<file path="config.mk">
export PLATFORM = ihp-sg13g2
export DESIGN_NAME = dma_addr_gen
export DESIGN_NICKNAME = d
export VERILOG_FILES = /design/src/rtl/dma_addr_gen_pkg.sv /design/src/rtl/dma_term_decode.sv /design/src/rtl/dma_addr_gen.sv
export SDC_FILE = /design/constraint.sdc
export NUM_CORES = 1
export LEC_CHECK = 0
export BUFFER_PORTS_ARGS = -buffer_cell sg13g2_buf_2
export CORE_UTILIZATION = 25
export CTS_CLUSTER_DIAMETER = 150
export DETAILED_ROUTE_END_ITERATION = 12
export GPL_TIMING_DRIVEN = 0
export PLACE_DENSITY_LB_ADDON = 0.08
export RECOVER_POWER = 100
export SYNTH_ARGS = -nofsm -noshare
export SYNTH_HDL_FRONTEND = slang
export SYNTH_SLANG_ARGS = --single-unit
</file>
<file path="constraint.sdc">
create_clock -name SCLK -period 1.1 [get_ports SCLK]
set_input_delay 0.22 -clock SCLK [delete_from_list [all_inputs] [get_ports SCLK]]
set_output_delay 0.22 -clock SCLK [all_outputs]
set_load 0.05 [all_outputs]
</file>
<file path="src/rtl/dma_addr_gen_pkg.sv">
// rtl/dma_addr_gen_pkg.sv - shared types and constants for the DMA address generator
package dma_addr_gen_pkg;

   localparam int ACR_W = 32;

   typedef enum logic [2:0] {
      ST_IDLE  = 3'd0,
      ST_ARMED = 3'd1,
      ST_CYCLE = 3'd2,
      ST_TERM  = 3'd3,
      ST_ERR   = 3'd4
   } state_t;

   // active-low dynamic-size acknowledge encodings
   localparam logic [1:0] DSACK_32   = 2'b00;
   localparam logic [1:0] DSACK_16   = 2'b01;
   localparam logic [1:0] DSACK_8    = 2'b10;
   localparam logic [1:0] DSACK_NONE = 2'b11;

   // address increment per completed transfer, in bytes
   localparam logic [2:0] INC_LONG = 3'd4;
   localparam logic [2:0] INC_WORD = 3'd2;
   localparam logic [2:0] INC_BYTE = 3'd1;

endpackage

</file>
<file path="src/rtl/dma_term_decode.sv">
// rtl/dma_term_decode.sv - combinational decode of bus termination inputs
module dma_term_decode
   import dma_addr_gen_pkg::*;
(
   input  logic       sterm_n,
   input  logic [1:0] dsack_n,
   input  logic       berr_n,
   output logic       term,
   output logic       err,
   output logic [2:0] inc
);

   // error outranks termination; _STERM is always a 32-bit transfer
   always_comb begin
      err  = ~berr_n;
      term = ~sterm_n | (dsack_n != DSACK_NONE);
      inc  = INC_LONG;
      if (sterm_n) begin
         case (dsack_n)
            DSACK_16: inc = INC_WORD;
            DSACK_8:  inc = INC_BYTE;
            default:  inc = INC_LONG;
         endcase
      end
   end

endmodule

</file>
<file path="src/rtl/dma_addr_gen.sv">
// rtl/dma_addr_gen.sv - DMA address counter and bus-cycle tracking FSM
module dma_addr_gen
   import dma_addr_gen_pkg::*;
(
   input  logic             SCLK,
   input  logic             RST,
   input  logic             ACR_WR,
   input  logic [ACR_W-1:0] ACR_DIN,
   input  logic             _DMAEN,
   input  logic             _AS,
   input  logic             _STERM,
   input  logic [1:0]       _DSACK,
   input  logic             _BERR,
   output logic [ACR_W-1:0] ADDR_O,
   output logic             ADDR_OE,
   output logic             CYC_DONE,
   output logic             BERR_FLAG,
   output logic [2:0]       STATE_O
);

   state_t           state;
   logic [ACR_W-1:0] acr;
   logic [2:0]       inc_lat;
   logic             addr_oe;
   logic             cyc_done;
   logic             berr_flag;

   logic             dec_term;
   logic             dec_err;
   logic [2:0]       dec_inc;

   dma_term_decode u_term_decode (
      .sterm_n (_STERM),
      .dsack_n (_DSACK),
      .berr_n  (_BERR),
      .term    (dec_term),
      .err     (dec_err),
      .inc     (dec_inc)
   );

   // FSM, address counter and registered status outputs
   always_ff @(posedge SCLK) begin
      if (RST) begin
         state     <= ST_IDLE;
         acr       <= '0;
         inc_lat   <= INC_LONG;
         addr_oe   <= 1'b0;
         cyc_done  <= 1'b0;
         berr_flag <= 1'b0;
      end else begin
         cyc_done <= 1'b0;
         case (state)
            ST_IDLE: begin
               if (ACR_WR) begin
                  acr       <= ACR_DIN;
                  berr_flag <= 1'b0;
               end
               if (!_DMAEN) begin
                  state   <= ST_ARMED;
                  addr_oe <= 1'b1;
               end
            end
            ST_ARMED: begin
               if (ACR_WR) begin
                  acr       <= ACR_DIN;
                  berr_flag <= 1'b0;
               end
               if (_DMAEN) begin
                  state   <= ST_IDLE;
                  addr_oe <= 1'b0;
               end else if (!_AS) begin
                  state <= ST_CYCLE;
               end
            end
            ST_CYCLE: begin
               // a bus error on the terminating edge discards the increment
               if (dec_err) begin
                  state     <= ST_ERR;
                  berr_flag <= 1'b1;
               end else if (dec_term) begin
                  state   <= ST_TERM;
                  inc_lat <= dec_inc;
               end
            end
            ST_TERM: begin
               if (_AS) begin
                  acr      <= acr + {{(ACR_W-3){1'b0}}, inc_lat};
                  cyc_done <= 1'b1;
                  state    <= _DMAEN ? ST_IDLE : ST_ARMED;
                  addr_oe  <= ~_DMAEN;
               end
            end
            ST_ERR: begin
               if (_AS) begin
                  state   <= _DMAEN ? ST_IDLE : ST_ARMED;
                  addr_oe <= ~_DMAEN;
               end
            end
            default: begin
               state   <= ST_IDLE;
               addr_oe <= 1'b0;
            end
         endcase
      end
   end

   assign ADDR_O    = acr;
   assign ADDR_OE   = addr_oe;
   assign CYC_DONE  = cyc_done;
   assign BERR_FLAG = berr_flag;
   assign STATE_O   = state;

endmodule
</file>
# == After elaboration in Yosys (flattened, before gate mapping) ==
# Index checks and enable logic that the tools add are counted.
# word_totals
output_inout_bits,38
input_bits,41
register_bits,41
# classes
reduce_logical,11
bitwise,5
eq_ne,15
muxes,21
n_addsub,1
# ops
cell,n
$mux 32,2
$pmux 32 s2,1
$add 32x3->32,1
$mux 3,7
$pmux 3 s4,1
$ne 2x2->1 const B,5
$reduce_and 3->1,3
$reduce_and 4->1,2
$mux 1,7
$eq 3x2->1 const B,2
$ne 3x3->1 const B,2
$pmux 3 s2,1
$reduce_or 2->1,3
$ne 2x1->1 const B,2
$not 1->1,4
$pmux 1 s4,1
$reduce_bool 2->1,2
$eq 3x1->1 const B,1
$eq 3x3->1 const B,1
$logic_not 3->1,1
$eq 2x1->1 const B,1
$eq 2x2->1 const B,1
$pmux 1 s2,1
$or 1x1->1,1

# == Logic depth before layout (Yosys ltp) ==
# Gate-level depths: netlist of the first run.
# logic_depth
depth_word,5
mapped_depth,8

# == Cells and area by module ==
# From an unflattened synthesis of the first run, not the netlist that was laid out.
# unflattened
hier_cells,385
area_unflattened_um2,5326.6
# by_module_without_submodules
mod,cells_each,instances,area_per_inst_um2
dma_addr_gen,377,1,5261.3
dma_term_decode,8,1,65.3

# == Worst setup path before layout of the first run ==
# OpenSTA, ideal clock, no wires.
# synth_path
path_type,register -> register
from,register acr[11] (netlist: ADDR_O[11])
to,register acr[30] (netlist: ADDR_O[30])
slack_ns,-0.278
t_arrival_ns,1.256
synth_period_minus_slack_ns,1.378
setup_time_ns,0.122
path_stages_with_launch,7
path_buffers,1
path_cell_list,dfrbpq_1 > nand4_1 > nor4_2 > buf_8 > nand4_1 > mux2_1 > o21ai_1
# synth_via
elab_chain_len,3
# synth_lines
item,line,source
"start, declared",dma_addr_gen.sv:22,logic [ACR_W-1:0] acr;
"start signal, assigned",dma_addr_gen.sv:87,"acr <= acr + {{(ACR_W-3){1'b0}}, inc_lat};"
$add 32x3->32,dma_addr_gen.sv:87,
$mux 32,dma_addr_gen.sv:86,if (_AS) begin
$pmux 32 s2,dma_addr_gen.sv:52,case (state)
# Every way passes these cells. The select of a mux whose other input is x is not followed.
# A chain may end at the register's enable or synchronous reset.

# == Final worst setup path of the first run ==
# layout_path
from,register inc_lat[2]
to,register acr[23] (netlist: ADDR_O[23])
# layout_via
elab_chain_len,3
# layout_lines
item,line,source
"start, declared",dma_addr_gen.sv:23,logic [2:0] inc_lat;
"start signal, assigned",dma_addr_gen.sv:82,inc_lat <= dec_inc;
$add 32x3->32,dma_addr_gen.sv:87,
$mux 32,dma_addr_gen.sv:86,
$pmux 32 s2,dma_addr_gen.sv:52,
# Every way passes these cells. The select of a mux whose other input is x is not followed.

==> results.md, run 1 <==
- Share of cells above drive strength 1: 33.2%
- Final slew viol count: 0
- Cells after Synth: 420
- Count of cell types in the netlist: 34
- Startpoint Class: flop
- Synth top area cells: dfrbpq_1 35%, o21ai_1 6.7%, a21oi_1 5.2%
- Yosys top cell by area: dfrbpq_1
- Reg-to-Reg End: ADDR_O[23]
- IO buf count: 77
- Pwr Total: 5.59 mW
- Root Buffer: buf_8
- Final Cell Area: 8800 µm²
- Clock Latency Late Sink: 0.18 ns
- # Taps: 0
- Max incr delay on CP: 0.19 ns
- Max Fanout on Critical Path: 8
- Core area: 22200 µm²
- Global-route wire length before repair: 30.4 mm
- Worst slack, placed: -0.718 ns
- HPWL Detailed: 15.6 mm
- DRC: 0
- Largest net degree at the start of global routing: 9
- Setup CP Type: flop to flop
- Count of final setup violators: 30
- Synth Register Bits: 41
- Die ar.: 34700 µm²
- Sequential area share after synthesis: 35.1%
- TritonCTS clock tree: done
- CTS H-tree lvls: 3
- GRT Util Overall: 8.10%
- CTS Buf Count: 9
- Row cnt: 39
- Number of diodes: 0
- Final design utilization: 39.6%
- Master of the slowest instance on the critical path: dfrbpq_1
- Initial DRC Count: 283
- Clock Sinks: 41
- Failing checks: setup timing
- Vias: 3971
- Min Clock Period, post-route: 1.37 ns
- Final nets: 689
- Io pins: 79
- Per-cell routed wire length: 31.9 µm
- Worst reg-to-reg setup slack: -0.27 ns
- Setup Total Neg Slack: -4.69 ns
- Max-fanout violation count: 0
- Worst slew pin tran: 0.230 ns
- Initial antenna violation count: 0
- Period utilization: 125%
- Worst Slack Setup Final: -0.271 ns
- Final Hold Vio Count: 0
- Router iterations before antenna repair: 5
- Synth Cell Area: 5730 µm²
- Clock skew: 0.00364 ns
- Worst-path clk slew: 0.03 ns
- Post-Route WL: 20.8 mm
- Area Growth Syn to Fin: 53.7%
- Synth top area share: 35.1%
- Worst path cell trace: buf_8 -> buf_1 -> nand2_1 -> o21ai_1 -> buf_2 -> buf_8 -> buf_16 -> buf_16 -> buf_16 -> nand4_1 -> a21oi_1 -> a21o_1
- Die Y: 186 µm
- Layout fillers: 1490
- Detail Route Antenna Nets: 0
- Number of global-route vias before repair: 3989
- Initial core utilization: 25.8%
- Max-Cap Viols: 0
- Max Root-Sink Buffers: 2
- Peak supply drop: 0.0125 V
- Placed inst area: 7040 µm²
- Avg Inst Size Synth: 13.6 µm²
- CP endpoint kind: flop
- Drt via density: 6.08
- Cell mode on critical path: buf_16
- Status: finished with violations
- Data required time of the critical path: 1.16 ns
- Fmax: 0.729 GHz
- CP Launch Point: inc_lat[2]
- RePlAce Congestion: 0.507
- LEAKAGE: 890 nW
- Synth warn: 1
- WP data arrival: 1.43 ns
- CP endpoint: ADDR_O[23]
- R2R depth: 12
- Power density over the cells: 636 nW/µm²
- Max_slew headroom: 90.8%
- HP Class: primary input to flop
- R2r startpoint: inc_lat[2]
- RSZ-0062 raised after global routing: true
- Die Width: 186 µm
- Remaining Overflow, GRT: 0
-- power by group --
part,switching [mW],internal [mW]
clock network,0.479,0.622
registers,0.138,2.29
logic,1.12,0.942
total,1.74,3.85
-- how the worst min path moves through the flow --
stage | startpoint | to | slack (ns) | cells past startpoint
after global routing | ACR_DIN[1] | ADDR_O[1] | 0.24 | 3
after detailed placement | ADDR_O[20] | ADDR_O[20] | 0.33 | 2
after CTS | ACR_DIN[16] | ADDR_O[16] | 0.23 | 3
after floorplan | inc_lat[0] | inc_lat[0] | 0.33 | 2
after global placement | ADDR_O[14] | ADDR_O[14] | 0.33 | 2
final | ACR_DIN[16] | ADDR_O[16] | 0.24 | 3
-- what timing repair did --
item | CTS | global route
hold buffers | 0 | 0
resized for setup | 121 | 30
setup buffers | 74 | 20
endpoints found under the setup margin | 39 | 40
cloned | 0 | 0
pin swaps | 53 | 37
endpoints found under the hold margin | 0 | 0
-- registers in the layout, summed over array words and instances, names as in the netlist --
signal and count:
ADDR_O 32, STATE_O 3, inc_lat 3, ADDR_OE 1, BERR_FLAG 1, CYC_DONE 1
-- layout by cell type (no fill, tap or decap), types with 5 or more instances in the layout --
cell	instances
a22oi_1	7
mux2_1	6
a21oi_2	14
nand2_1	26
nor2b_1	8
nand3_1	24
and2_1	13
a221oi_1	20
buf_2	81
tiehi	41
o21ai_1	42
dfrbpq_1	11
nor3_1	14
nand2b_1	9
dfrbpq_2	30
buf_16	12
nor4_2	7
inv_1	24
and4_1	7
a21oi_1	19
a21o_1	8
buf_1	85
nor2_1	29
buf_8	35
and2_2	5
buf_4	14
nor4_1	5
nand4_1	21
-- critical path, delay by kind of cell, from the launching register on --
family	cells	cell delay, ns
buf+inv	7	0.60
compound gates	3	0.28
flops	1	0.19
simple gates	2	0.19
-- cell usage after synthesis (all sizes together) --
cell type  instances
a21o               8
a21oi             33
a221oi            20
a22oi              7
and2              18
and3               4
and4               9
buf               41
dfrbpq            41
inv               19
mux2               6
nand2             30
nand2b             9
nand3             24
nand3b             3
nand4             21
nor2              33
nor2b              9
nor3              18
nor4              12
o21ai             42
or2                6
or3                2
or4                2
tiehi              1
xnor2              1
xor2               1
-- per-layer routing --
| layer | global-route usage, % | vias up | routed length (µm) |
|---|---|---|---|
| Metal2 | 19.8 | 1852 | 10500 |
| Metal4 | 0.0515 | 0 | 891 |
| Metal5 | 0 | - | 0 |
| Metal1 | - | 1984 | - |
| Metal3 | 13.2 | 135 | 9440 |
-- area by class of cell --
| type | count | area (µm²) | area share (%) |
|---|---|---|---|
| flip-flops and latches | 41 | 2060 | 23.4 |
| multi-input cells | 318 | 3370 | 38.3 |
| tie cells | 41 | 298 | 3.38 |
| clock inverters | 7 | 38.1 | 0.433 |
| repair buffers | 184 | 2100 | 23.9 |
| inverters | 19 | 107 | 1.22 |
| plain buffers | 34 | 610 | 6.93 |
| clock buffers | 9 | 212 | 2.41 |
-- cell families (layout without fill, tap and decap cells) --
group                  count (synthesis)  count (layout)  synth area share, %
AO/OA/AOI/OAI                        110             110                 20.1
XOR/XNOR                               2               2                0.507
buffers and inverters                 60             253                 9.41
flip-flops                            41              41                 35.1
multiplexers                           6               6                 1.90
other                                  1              41                0.127
AND/OR/NAND/NOR                      200             200                 32.9
-- metrics by stage --
stage,std cells,hold WS [ns]
2_1_floorplan,460,0.333
5_1_grt,653,0.240
3_5_place_dp,562,0.329
6_report,653,0.240
3_3_place_gp,537,0.326
4_1_cts,641,0.225
Note: power is estimated with default switching activity, not from simulation.
==> inputs of run 2 (changes only) <==
--- a/config.mk
+++ b/config.mk
@@ -10,7 +10,7 @@
 export CTS_CLUSTER_DIAMETER = 150
 export DETAILED_ROUTE_END_ITERATION = 12
 export GPL_TIMING_DRIVEN = 0
-export PLACE_DENSITY_LB_ADDON = 0.08
+export PLACE_DENSITY = 0.45
 export RECOVER_POWER = 100
 export SYNTH_ARGS = -nofsm -noshare
 export SYNTH_HDL_FRONTEND = slang
==> run 2 against run 1 <==
Against the previous run:
- the run still ends with setup timing unresolved
- combinational power down 6%
- setup slack better by 0.048 ns
- clock skew down 0.00078 ns
- hold slack better by 0.012 ns
- global-route usage down 0.28 points
- critical path depth down 4
- utilization down 0.87 points
==> results.md, run 2 (synthesis results as in run 1) <==
- P_int: 3.75 mW (-2.7%)
- IO buf count: 77 (unchanged)
- Setup CP Type: flop to flop
- DRC: 0 (unchanged)
- Router iterations before antenna repair: 4 (-1)
- CP endpoint kind: flop
- Placed Instances: 562 (unchanged)
- Final design utilization: 38.7% (-0.87 points)
- Per-cell routed wire length: 31.0 µm (-2.8%)
- R2R depth: 8 (-4)
- DR WL Metal3: 9.13 mm (-3.3%)
- CTS H-tree lvls: 3 (unchanged)
- Metal2 Wirelength: 10.5 mm (+0.11%)
- WP data arrival: 1.38 ns (-0.05 ns)
- # Taps: 0 (unchanged)
- Vias: 3904 (-1.7%)
- Master of the slowest instance on the critical path: dfrbpq_2
- R2r startpoint: ADDR_O[8]
- Final slew viol count: 0 (unchanged)
- Worst-path clk slew: 0.03 ns (about the same)
- Hold Path Stages: 3 (unchanged)
- Status: finished with violations
- GRT Util Overall: 7.81% (-0.28 points)
- Largest net degree at the start of global routing: 9 (unchanged)
- Placed inst area: 7040 µm² (unchanged)
- Min Clock Period, post-route: 1.32 ns (-0.0479 ns)
- Max-Cap Viols: 0 (unchanged)
- Register share of total power: 44.4% (+1.1 points)
- Share of cells above drive strength 1: 28.6% (-4.6 points)
- Global-route wire length before repair: 29.3 mm (-3.7%)
- Period utilization: 120% (-4.4 points)
- Post-Layout Cell Count: 660 (+1.1%)
- Worst Slack Setup Final: -0.223 ns (+0.0479 ns)
- Worst path cell trace: nand4_1 -> nor4_2 -> buf_8 -> buf_8 -> nand4_1 -> buf_4 -> mux2_1 -> o21ai_1
- Final Hold Slack: 0.252 ns (+0.0118 ns)
- RePlAce Congestion: 0.509 (+0.43%)
- Clock Sinks: 41 (unchanged)
- Drt via density: 5.92 (-2.7%)
- Data required time of the critical path: 1.16 ns (about the same)
- Die Width: 186 µm (unchanged)
- Worst slew pin tran: 0.248 ns (+0.0176 ns)
- Number of diodes: 0 (unchanged)
- Power density over the cells: 635 nW/µm² (-0.12%)
- Fmax: 0.756 GHz (+3.6%)
- Final nets: 696 (+1.0%)
- Die ar.: 34700 µm² (unchanged)
- Max Root-Sink Buffers: 2 (unchanged)
- Final Cell Area: 8610 µm² (-2.2%)
- Core area: 22200 µm² (unchanged)
- Clk pwr share: 20.1% (+0.4 points)
- Peak supply drop: 0.0108 V (-14%)
- Remaining Overflow, GRT: 0 (unchanged)
- HP Start: ACR_DIN[16]
- Comb pwr share: 35.6% (-1.4 points)
- Initial antenna violation count: 0 (unchanged)
- Max incr delay on CP: 0.21 ns (+0.02 ns)
- Root Buffer: buf_8
- Io pins: 79 (unchanged)
- Count of final setup violators: 31 (+3.3%)
- Max_slew headroom: 90.1% (-0.70 points)
- Detail Route Antenna Nets: 0 (unchanged)
- Clock skew: 0.00286 ns (-0.000779 ns)
- Initial DRC Count: 191 (-33%)
- Initial core utilization: 25.8% (unchanged)
- Worst reg-to-reg setup slack: -0.22 ns (+0.05 ns)
- Clock Latency Late Sink: 0.18 ns (about the same)
- Layout fillers: 1482 (-0.54%)
- RSZ-0062 raised after global routing: true
- Max Fanout on Critical Path: 6 (-2)
- Row cnt: 39 (unchanged)
- Max-fanout violation count: 0 (unchanged)
- LEAKAGE: 898 nW (+0.87%)
- Sw Ratio: 31.4% (+0.26 points)
- Post-Route WL: 20.5 mm (-1.7%)
- Reg-to-Reg End: ADDR_O[30]
- Final Hold Vio Count: 0 (unchanged)
- Failing checks: setup timing
- TritonCTS clock tree: done
- CTS Buf Count: 9 (unchanged)
- HP Class: primary input to flop
- # hold bufs at CTS: 0 (unchanged)
- Metal4 WL: 837 µm (-6.1%)
- P_sw: 1.72 mW (-1.5%)
- Number of global-route vias before repair: 3841 (-3.7%)
- Startpoint Class: flop
- Area Growth Syn to Fin: 50.3%
- Largest register FFs: 32 (unchanged)
- Commonest non-fill, non-tap cell in the layout: buf_1
- Die Y: 186 µm (unchanged)
- HPWL Detailed: 15.3 mm (-1.6%)
- Setup Total Neg Slack: -3.79 ns (+0.893 ns)
- Hold endpoint: ADDR_O[16]
- Most frequent cells in the layout: 114 x buf_1, 65 x buf_2, 42 x o21ai_1, 41 x tiehi, 36 x buf_8
## run 2: cell types whose count changed in the layout (fill, tap and decap cells not counted), sizes merged
| cell | before | now |
|---|---|---|
| buf | 227 | 234 |
## run 2: power by group through the flow
stage          Combinational [mW]  Sequential, mW  Clock (mW)
4_1_cts                      1.79            2.43        1.12
3_3_place_gp                 1.37            2.45           0
2_1_floorplan               0.637            2.70           0
6_report                     1.94            2.42        1.10
3_5_place_dp                 1.45            2.46           0
5_1_grt                      2.08            2.44        1.19
## run 2: through the flow
stage	total power [mW]	setup slack (ns)
floorplan	3.34	-0.149
global placement	3.82	-0.476
detailed placement	3.91	-0.757
CTS	5.34	-0.226
global route	5.71	-0.293
finish	5.46	-0.223
## run 2: per-layer routing
metal / part of all wire, % / global-route usage [%]
Metal2: 51 / 18.9
Metal3: 45 / 12.5
Metal4: 4.1 / 0.541
Metal5: 0 / 0
## run 2: critical path: cells and delay by family, from the launching register on
family                 cells  cell delay (ns)
AOI/OAI and AO/OA          1             0.04
and+or+nand+nor            3             0.49
buffers and inverters      3             0.31
muxes                      1             0.13
DFF                        1             0.21
## run 2: worst max-delay path by stage
stage	startpoint	cells after the start	slack (ns)	end
floorplan	ADDR_O[1]	7	-0.15	ADDR_O[12]
finish	ADDR_O[8]	8	-0.22	ADDR_O[30]
detailed placement	ADDR_O[1]	10	-0.76	ADDR_O[22]
CTS	inc_lat[1]	8	-0.23	ADDR_O[26]
global route	ADDR_O[10]	8	-0.29	ADDR_O[30]
global placement	inc_lat[1]	7	-0.48	ADDR_O[30]
## run 2: final cells by class
cell class                 count  area [µm²]  share of cell area (%)
clock buffer                   9         212                    2.47
sequential                    41        2070                    24.0
inverter                      19         105                    1.22
buffer                        29         486                    5.65
multi-input combinational    318        3340                    38.8
timing repair buffer         196        2060                    23.9
tie                           41         298                    3.46
clock inverter                 7        38.1                   0.443
## run 2: repair_timing
action	CTS	global route
endpoints found under the setup margin	39	38
gates resized for setup	85	43
setup buffers	70	42
pin swaps	42	48
==> inputs of run 3 (changes only) <==
--- a/config.mk
+++ b/config.mk
@@ -6,11 +6,12 @@
 export NUM_CORES = 1
 export LEC_CHECK = 0
 export BUFFER_PORTS_ARGS = -buffer_cell sg13g2_buf_2
+export CAP_MARGIN = 25
+export CORE_ASPECT_RATIO = 1.75
 export CORE_UTILIZATION = 25
 export CTS_CLUSTER_DIAMETER = 150
 export DETAILED_ROUTE_END_ITERATION = 12
 export GPL_TIMING_DRIVEN = 0
-export PLACE_DENSITY = 0.45
 export RECOVER_POWER = 100
 export SYNTH_ARGS = -nofsm -noshare
 export SYNTH_HDL_FRONTEND = slang
==> run 3 against run 2 <==
Against the previous run:
- the run still ends with setup timing unresolved
- critical path depth unchanged
- final cell count up 3.5%
- clock skew about the same
- utilization up 2.2 points
- sequential share of layout area down 1.5 points
- first-iteration DRC count is 120% higher
- setup slack worse by 0.16 ns
- sequential power barely moved
- critical endpoint is now ADDR_O[19]
- largest cell class unchanged
==> results.md, run 3 (synthesis results as in run 1) <==
- Status: finished with violations
- Failing checks: setup timing
- TritonCTS clock tree: done
- Die Y: 235 µm (+26%)
- Die ar.: 35100 µm² (+1.2%)
- HP Class: primary input to flop
- Post-Layout Cell Count: 683 (+3.5%)
- Worst slew pin tran: 0.286 ns (+0.0383 ns)
- WP data arrival: 1.54 ns (+0.16 ns)
- Vias: 4594 (+18%)
- Layout fillers: 1395 (-5.9%)
- Worst-path clk slew: 0.03 ns (about the same)
- Max Fanout on Critical Path: 4 (-2)
- Area Growth Syn to Fin: 59.9%
- Fmax: 0.672 GHz (-11%)
- Largest delay contributor family on the critical path: simple AND/OR/NAND/NOR gates
- LEAKAGE: 896 nW (-0.18%)
- Share of cells above drive strength 1: 29.4% (+0.79 points)
- Core area: 22400 µm² (+0.64%)
- Clock Sinks: 41 (unchanged)
- Count of final setup violators: 32 (+3.2%)
- Io pins: 79 (unchanged)
- Master of the slowest instance on the critical path: nor4_2
- Root Buffer: buf_8
- Max incr delay on CP: 0.24 ns (+0.03 ns)
- Largest register FFs: 32 (unchanged)
- Period utilization: 135% (+15 points)
- Commonest non-fill, non-tap cell in the layout: buf_1
- Per-cell routed wire length: 34.0 µm (+9.7%)
- DRC: 0 (unchanged)
- Max Root-Sink Buffers: 2 (unchanged)
- Final Hold Slack: 0.246 ns (-0.00623 ns)
- Row cnt: 52 (+33%)
- Remaining Overflow, GRT: 0 (unchanged)
- # Taps: 0 (unchanged)
- Cell mode on critical path: nand4_1
- Post-Route WL: 23.2 mm (+13%)
- GRT Util Overall: 8.64% (+0.83 points)
- Die Width: 149 µm (-20%)
- Max-Cap Viols: 0 (unchanged)
- Global routing usage on Metal4: 3.27% (+2.7 points)
- Global-route wire length before repair: 32.3 mm (+10%)
- Detail Route Antenna Nets: 0 (unchanged)
- Initial core utilization: 25.6% (-0.16 points)
- Most frequent cells in the layout: 127 x buf_1, 66 x buf_2, 42 x o21ai_1, 41 x tiehi, 35 x buf_8
- CP bufs+invs: 3 (unchanged)
- CP endpoint kind: flop
- Initial DRC Count: 415 (+120%)
- Peak supply drop: 0.0105 V (-2.9%)
- Final slew viol count: 0 (unchanged)
- Max_slew headroom: 88.6% (-1.5 points)
- RePlAce Congestion: 0.515 (+1.2%)
- Placed Instances: 562 (unchanged)
- Clock skew: 0.00276 ns (-0.000106 ns)
- Initial antenna violation count: 0 (unchanged)
- Router iterations before antenna repair: 4 (unchanged)
- Worst Slack Setup Final: -0.388 ns (-0.165 ns)
- Pwr Total: 5.79 mW (+6.0%)
- Final Hold Vio Count: 0 (unchanged)
- Setup CP Type: flop to flop
- Number of global-route vias before repair: 4308 (+12%)
- Startpoint Class: flop
- Min Clock Period, post-route: 1.49 ns (+0.165 ns)
- # hold bufs at CTS: 0 (unchanged)
- Data required time of the critical path: 1.15 ns (about the same)
- CTS Buf Count: 9 (unchanged)
- Metal2 Usage GRT: 21.8% (+2.9 points)
- Drt via density: 6.73 (+14%)
- RSZ-0062 raised after global routing: true
- Metal3 GRT Util: 10.9% (-1.6 points)
- Max-fanout violation count: 0 (unchanged)
- Power density over the cells: 633 nW/µm² (-0.34%)
- Final Cell Area: 9160 µm² (+6.4%)
- Number of diodes: 0 (unchanged)
- Placed inst area: 7040 µm² (unchanged)
- Largest net degree at the start of global routing: 9 (unchanged)
- GR peak layer: Metal2
- CTS H-tree lvls: 3 (unchanged)
- Final nets: 719 (+3.3%)
- HPWL Detailed: 15.7 mm (+2.5%)
- IO buf count: 77 (unchanged)
- Clock Latency Late Sink: 0.18 ns (about the same)
- Worst path cell trace: nand4_1 -> buf_2 -> nor4_2 -> buf_8 -> buf_1 -> nand4_1 -> mux2_1 -> nand2b_1
[run 3: where the power goes]
group          switching (mW)  internal, mW  total [mW]
registers               0.130          2.29        2.42
logic                    1.25          1.07        2.32
clock network           0.437         0.620        1.06
total                    1.81          3.98        5.79
[run 3: metrics by stage]
step	setup WS (ns)	TNS [ns]	utilization (%)
after floorplan	-0.149	-2.37	-
after global placement	-0.306	-6.97	30.7
after detailed placement	-0.652	-17.99	31.5
after CTS	-0.223	-4.18	39.7
after global routing	-0.432	-9.13	41.0
final	-0.388	-7.04	41.0
[run 3: timing repair]
| action | in CTS | in global routing |
|---|---|---|
| endpoints found under the setup margin | 37 | 36 |
| gates resized for setup | 135 | 38 |
| setup buffers | 94 | 36 |
| pin swaps | 71 | 45 |
[run 3: path summary, 6_finish.rpt]
path	startpoint	end	slack [ns]	cells after the start
worst max-delay path	ADDR_O[9]	ADDR_O[19]	-0.39	8
worst min-delay path	ACR_DIN[16]	ADDR_O[16]	0.25	3
worst min register to register	ADDR_O[20]	ADDR_O[20]	0.33	2
worst max register to register	ADDR_O[9]	ADDR_O[19]	-0.39	8
[run 3: final cells by class]
cell class	instances	area, µm²	share of cell area (%)
plain buffers	31	628	6.85
clock inverters	7	38.1	0.416
tie cells	41	298	3.25
clock buffers	9	212	2.32
multi-input cells	318	3360	36.7
flip-flops and latches	41	2060	22.5
inverters	19	105	1.15
repair buffers	217	2450	26.8
[run 3: layer usage]
layer   share of wire (%)  wire length, µm
Metal5               0.71              164
Metal2                 45            10400
Metal3                 36             8300
Metal4                 19             4380
[run 3: worst reg2reg max path, stage by stage (launching register included)]
cell and delay [ns]:
dfrbpq_2 0.20, nand4_1 0.14, buf_2 0.13, nor4_2 0.24, buf_8 0.15, buf_1 0.11, nand4_1 0.14, mux2_1 0.15
nand2b_1 0.10
